File: src/rtl/pipeline_ctrl.sv
`default_nettype none
// ============================================================================
// Module      : pipeline_ctrl
// Description : Run/step/halt controller for a five-stage pipeline. Drives the
//               stage-register enables, the IF/ID flush and the ID/EX bubble,
//               handles load-use stalls and taken-branch flushes, and drains
//               in-flight instructions for DRAIN_CYCLES cycles after a HALT
//               before parking in HALTED. Counts active cycles (saturating).
// Ports       : clk             - clock, all state on rising edge
//               i_rst           - synchronous active-high reset
//               i_run           - level, start continuous execution from IDLE
//               i_step          - pulse, execute exactly one cycle from IDLE
//               i_halt_instr    - HALT decoded in ID this cycle
//               i_load_use      - load-use hazard this cycle
//               i_flush_req     - taken jump/branch resolved in ID this cycle
//               o_pc_en .. o_mem_wb_en - stage register enables
//               o_if_id_flush   - clear IF/ID to NOP on next edge
//               o_id_ex_bubble  - load NOP control into ID/EX on next edge
//               o_halted        - high in HALTED
//               o_busy          - high in RUN, STEP or DRAIN
//               o_cycle_cnt     - saturating active-cycle count (registered)
// Revision    : 1.0 - initial release
// ============================================================================
module pipeline_ctrl #(
  parameter int NB_CNT       = 32,
  parameter int DRAIN_CYCLES = 4
) (
  input  logic              clk,
  input  logic              i_rst,
  input  logic              i_run,
  input  logic              i_step,
  input  logic              i_halt_instr,
  input  logic              i_load_use,
  input  logic              i_flush_req,
  output logic              o_pc_en,
  output logic              o_if_id_en,
  output logic              o_id_ex_en,
  output logic              o_ex_mem_en,
  output logic              o_mem_wb_en,
  output logic              o_if_id_flush,
  output logic              o_id_ex_bubble,
  output logic              o_halted,
  output logic              o_busy,
  output logic [NB_CNT-1:0] o_cycle_cnt
);

  // Drain counter holds DRAIN_CYCLES-1 down to 0; at least one bit wide so
  // DRAIN_CYCLES=1 still elaborates.
  localparam int DCW = (DRAIN_CYCLES > 1) ? $clog2(DRAIN_CYCLES) : 1;
  localparam logic [DCW-1:0] DRAIN_LOAD = DCW'(DRAIN_CYCLES - 1);

  localparam logic [2:0] S_IDLE   = 3'd0;
  localparam logic [2:0] S_RUN    = 3'd1;
  localparam logic [2:0] S_STEP   = 3'd2;
  localparam logic [2:0] S_DRAIN  = 3'd3;
  localparam logic [2:0] S_HALTED = 3'd4;

  logic [2:0]     state;
  logic [2:0]     state_next;
  logic [DCW-1:0] drain_cnt;
  logic [DCW-1:0] drain_cnt_next;

  // State register, drain counter and active-cycle counter.
  always_ff @(posedge clk) begin
    if (i_rst) begin
      state       <= S_IDLE;
      drain_cnt   <= '0;
      o_cycle_cnt <= '0;
    end else begin
      state     <= state_next;
      drain_cnt <= drain_cnt_next;
      // Saturate at all-ones instead of wrapping.
      if (o_busy && (o_cycle_cnt != '1)) begin
        o_cycle_cnt <= o_cycle_cnt + NB_CNT'(1);
      end
    end
  end

  // Next-state logic.
  always_comb begin
    state_next     = state;
    drain_cnt_next = drain_cnt;
    case (state)
      S_IDLE: begin
        if (i_run) begin
          state_next = S_RUN;
        end else if (i_step) begin
          state_next = S_STEP;
        end
      end
      S_RUN, S_STEP: begin
        // A load-use stall masks the HALT; the HALT is re-decoded once the
        // stall clears. A stalled STEP still consumes the step.
        if (!i_load_use && i_halt_instr) begin
          state_next     = S_DRAIN;
          drain_cnt_next = DRAIN_LOAD;
        end else if (state == S_STEP) begin
          state_next = S_IDLE;
        end
      end
      S_DRAIN: begin
        if (drain_cnt == '0) begin
          state_next = S_HALTED;
        end else begin
          drain_cnt_next = drain_cnt - DCW'(1);
        end
      end
      S_HALTED: begin
        state_next = S_HALTED;
      end
      default: begin
        state_next     = S_IDLE;
        drain_cnt_next = '0;
      end
    endcase
  end

  // Output logic.
  always_comb begin
    o_pc_en        = 1'b0;
    o_if_id_en     = 1'b0;
    o_id_ex_en     = 1'b0;
    o_ex_mem_en    = 1'b0;
    o_mem_wb_en    = 1'b0;
    o_if_id_flush  = 1'b0;
    o_id_ex_bubble = 1'b0;
    o_halted       = 1'b0;
    o_busy         = 1'b0;
    case (state)
      S_RUN, S_STEP: begin
        o_busy      = 1'b1;
        o_id_ex_en  = 1'b1;
        o_ex_mem_en = 1'b1;
        o_mem_wb_en = 1'b1;
        if (i_load_use) begin
          // Freeze PC and IF/ID, inject a bubble behind the load.
          o_id_ex_bubble = 1'b1;
        end else if (i_halt_instr) begin
          // Stop fetching; the HALT itself moves on down the pipe.
          o_pc_en    = 1'b0;
          o_if_id_en = 1'b0;
        end else begin
          o_pc_en       = 1'b1;
          o_if_id_en    = 1'b1;
          o_if_id_flush = i_flush_req;
        end
      end
      S_DRAIN: begin
        o_busy         = 1'b1;
        o_id_ex_en     = 1'b1;
        o_ex_mem_en    = 1'b1;
        o_mem_wb_en    = 1'b1;
        o_id_ex_bubble = 1'b1;
      end
      S_HALTED: begin
        o_halted = 1'b1;
      end
      default: begin
      end
    endcase
  end

endmodule
`default_nettype wire
File: config.mk
export PLATFORM = asap7
export DESIGN_NAME = pipeline_ctrl
export DESIGN_NICKNAME = d
export VERILOG_FILES = /design/src/rtl/pipeline_ctrl.sv
export SDC_FILE = /design/constraint.sdc
export NUM_CORES = 1
export LEC_CHECK = 0
export BUFFER_PORTS_ARGS = -buffer_cell BUFx2_ASAP7_75t_R
export CAP_MARGIN = 30
export CORE_MARGIN = 2
export CORE_UTILIZATION = 50
export CORNER = BC
export CTS_CLUSTER_SIZE = 12
export DETAILED_ROUTE_END_ITERATION = 6
export PLACE_DENSITY = 0.74
export RECOVER_POWER = 100
export SLEW_MARGIN = 10
export SYNTH_ARGS = -nofsm -noshare
export SYNTH_HDL_FRONTEND = slang
export SYNTH_SLANG_ARGS = --single-unit
File: constraint.sdc
# times in ps, capacitances in fF
create_clock -name clk -period 235 [get_ports clk]
set_input_delay 23.5 -clock clk [delete_from_list [all_inputs] [get_ports clk]]
set_output_delay 23.5 -clock clk [all_outputs]
set_load 10 [all_outputs]
==> results.md <==
* Leak pwr at 25.5 nW
* GRT Overall Usage at 6.17%
* Max clock buf depth at 2
* Tightest Pin Transition at 51.3 ps
* Maximum vdd drop at 0.00510 V
* CP startpoint kind: flop
* Post-Place Cells at 392
* Routability cong. at around 0.57
* Die W at 12.1 um
* Num ports at 48
* Worst Path Max Fanout at 9
* Die height at 12.1 um
* Synth unique cells at 33
* Initial core utilization at 52.0%
* DP Wirelength at 595 um
* Num CTS Buffers at 5
* Max_cap viols at 0
* Hold Fails Final Rpt at 0
* Power Density at 20200 mW/mm2
* Xor/xnor share of the synthesized area at 1.97%
* CP cell instances: BUFx3, XOR2x2, AND4x1, AND2x2, BUFx2
* WHS at 1.80 ps
* RSZ-0062 raised after global routing: false
* Reg clk slew, reported paths at 26 ps
* DRC at 0
* Final Util at 63.1%
* Asr flop ratio synth at 0%
* Area grow syn2layout at 21.3%
* Global-route wire length before repair at 1210 um
* Min-Delay Path Class: in2reg
* CTS Hold Buffers Added at 0
* Post-synthesis sequential area ratio at 33.1%
* Critical Path RT at 212 ps
* Adder-cell share of the synthesized area at 0%
* Grt total ovfl at 0
* Critical path class: reg2out
* Via/cell ratio at 6.80
* Non-Filler Instances at 401
* I/O Buffers at 47
* Status: finished clean
* Clock skew at 3.46 ps
* Warnings from Yosys at 1
* Core footprint at 62.6 um2
* Detailed Route WL at between 700 and 800 um
* Fin crit share at 96.5%
* Slew margin rel. at 84.0%
* Wire length per cell at about 1.8 um
* Post-synth net total at between 200 and 300
* Crit-path slowest cell: DFFHQNx1
* Largest net degree at the start of global routing at 26
* Fin. max-slew vios at 0
* Mapped Area at 32.6 um2
* Final setup fails at 0
* Vias in the first global route at 2500
* Via count at 2725
* ANT nets after route at 0
* Main combinational cell family by area after synthesis: simple AND/OR/NAND/NOR gates
* Setup WS post-layout at 8.15 ps
* Complex-gate fraction of the synthesized area at 20.4%
* Top FF cell, synth: DFFHQNx1
* Max Freq at around 4400 MHz
* H-Tree Depth at 2
* Simple-gate portion of the synthesized area at roughly a third
* Tmin final at 227 ps
* Fillers at 362
* 1st-iter DRT viols at 69
* Rows at 29
* Setup crit end kind: output port
* Ant diodes at 0
* Drt pass-1 iters at 4
* Latest clock arrival within the worst-skew pair at 39 ps
* #FFs+latches synth at 37
* Dpl ws at 18.0 ps
* Final setup TNS at 0 ps
* CTS Root Cell: BUFx2
* Data arrival, critical path at 203 ps
* Mapped Cells at 273
* Mean post-synth cell area at 0.119 um2
* Share of layout cells above drive strength 1 at 38.5%
* Die footprint at about 150 um2
* # nets final at 349
* Clk sinks at 37
* Max stage delay on crit path at ~45 ps
* CTS tree: done
-- placed cells by master (no fill, tap or decap), drive strengths merged --
| cell | synthesis | layout |
|---|---|---|
| OR2 | 6 | 6 |
| AND2 | 14 | 14 |
| DFFHQN | 37 | 37 |
| OAI21 | 1 | 1 |
| AO21 | 20 | 20 |
| AO31 | 1 | 1 |
| OA31 | 2 | 2 |
| AO32 | 3 | 3 |
| AND5 | 5 | 5 |
| NOR3 | 7 | 7 |
| XOR2 | 1 | 1 |
| OR4 | 17 | 17 |
| OR5 | 4 | 4 |
| NOR2 | 13 | 13 |
| NAND2 | 10 | 10 |
| AOI211 | 3 | 3 |
| AND4 | 8 | 8 |
| OA211 | 6 | 6 |
| OA21 | 10 | 10 |
| OR3 | 14 | 14 |
| INV | 46 | 46 |
| AOI221 | 1 | 1 |
| AND3 | 17 | 17 |
| BUF | 13 | 83 |
| AO221 | 1 | 1 |
| AOI21 | 10 | 10 |
| XNOR2 | 3 | 3 |
-- final cells by class --
| cell class | count | area, um2 | area share [%] |
|---|---|---|---|
| clock buffers | 8 | 0.831 | 2.10 |
| inverters | 46 | 2.01 | 5.10 |
| multi-input cells | 177 | 18.6 | 47.0 |
| flip-flops and latches | 37 | 10.8 | 27.3 |
| well taps | 58 | 1.69 | 4.28 |
| repair buffers | 75 | 5.58 | 14.1 |
-- through the flow --
| stage | instance area [um2] | total power, W |
|---|---|---|
| floorplan | 32.6 | 0.000609 |
| global placement | 38.9 | 0.000648 |
| detailed placement | 38.9 | 0.000651 |
| CTS | 39.8 | 0.000801 |
| global route | 39.5 | 0.000821 |
| finish | 39.5 | 0.000796 |
-- synthesized netlist by cell type, types with 2 or more instances --
cell type,instances,share of area (%)
INVx1,46,6.2
DFFHQNx1,37,33
AO21x1,20,5.4
AND3x1,17,4.6
OR4x1,15,4.7
AND2x2,13,3.5
NOR2x1,13,3.5
OR3x1,11,3.0
AOI21x1,10,3.6
BUFx2,10,2.2
NAND2x1,10,2.7
OA21x2,10,3.1
NOR3x1,7,3.4
AND4x1,6,1.9
OA211x2,6,2.1
OR2x2,6,1.6
AND5x1,5,1.8
OR5x1,4,1.4
AO32x1,3,1.1
AOI211x1,3,1.6
OR3x2,3,0.94
XNOR2x2,3,1.5
AND4x2,2,0.72
BUFx6f,2,0.90
OA31x2,2,1.3
OR4x2,2,0.72
-- layer usage --
layer / up-vias / track usage (%) / wire, um
M1: 1092 / - / -
M5: 3 / 2.13 / 22
M3: 179 / 12.1 / 348
M7: - / 0 / 0
M6: 0 / 0 / 0
M4: 31 / 1.75 / 67
M2: 1420 / 13.9 / 295
-- where the power goes --
group	switching, W	leakage, nW	internal [W]
Combinational	0.000234	18.8	0.000117
Clock	0.0000809	0.620	0.0000777
Sequential	0.0000197	6.08	0.000266
Total	0.000335	25.5	0.000461
-- registers in the layout, summed over array words and instances (netlist names) --
name / count
state: 3
drain_cnt: 2
o_cycle_cnt: 32
-- critical path: cells and delay by family (launching register included) --
kind | cells | cell delay (ps)
xor gates and xnor gates | 1 | 27
buffers and inverters | 2 | 47
DFF | 1 | 45
and+or+nand+nor | 2 | 43
-- kinds of logic (layout without fill, tap and decap cells) --
| kind of cell | Yosys count | count (layout) |
|---|---|---|
| buf+inv | 59 | 129 |
| flops | 37 | 37 |
| compound gates | 58 | 58 |
| xor+xnor | 4 | 4 |
| simple gates | 115 | 115 |
-- repair_timing --
action,in CTS,in global routing
setup endpoints to repair,0,1
endpoints found under the hold margin,0,0
setup buffers,0,1
resized for setup,0,0
-- path summary, 6_finish.rpt --
| kind | cells after the start | startpoint | slack, ps | end |
|---|---|---|---|---|
| worst min-delay path | 3 | i_run | 2 | state[0] |
| worst max-delay path | 5 | state[1] | 8 | o_if_id_flush |
| worst max register to register | 6 | o_cycle_cnt[18] | 11 | o_cycle_cnt[29] |
| worst min register to register | 1 | o_cycle_cnt[12] | 39 | o_cycle_cnt[12] |
(Power assumes the default switching activity.)
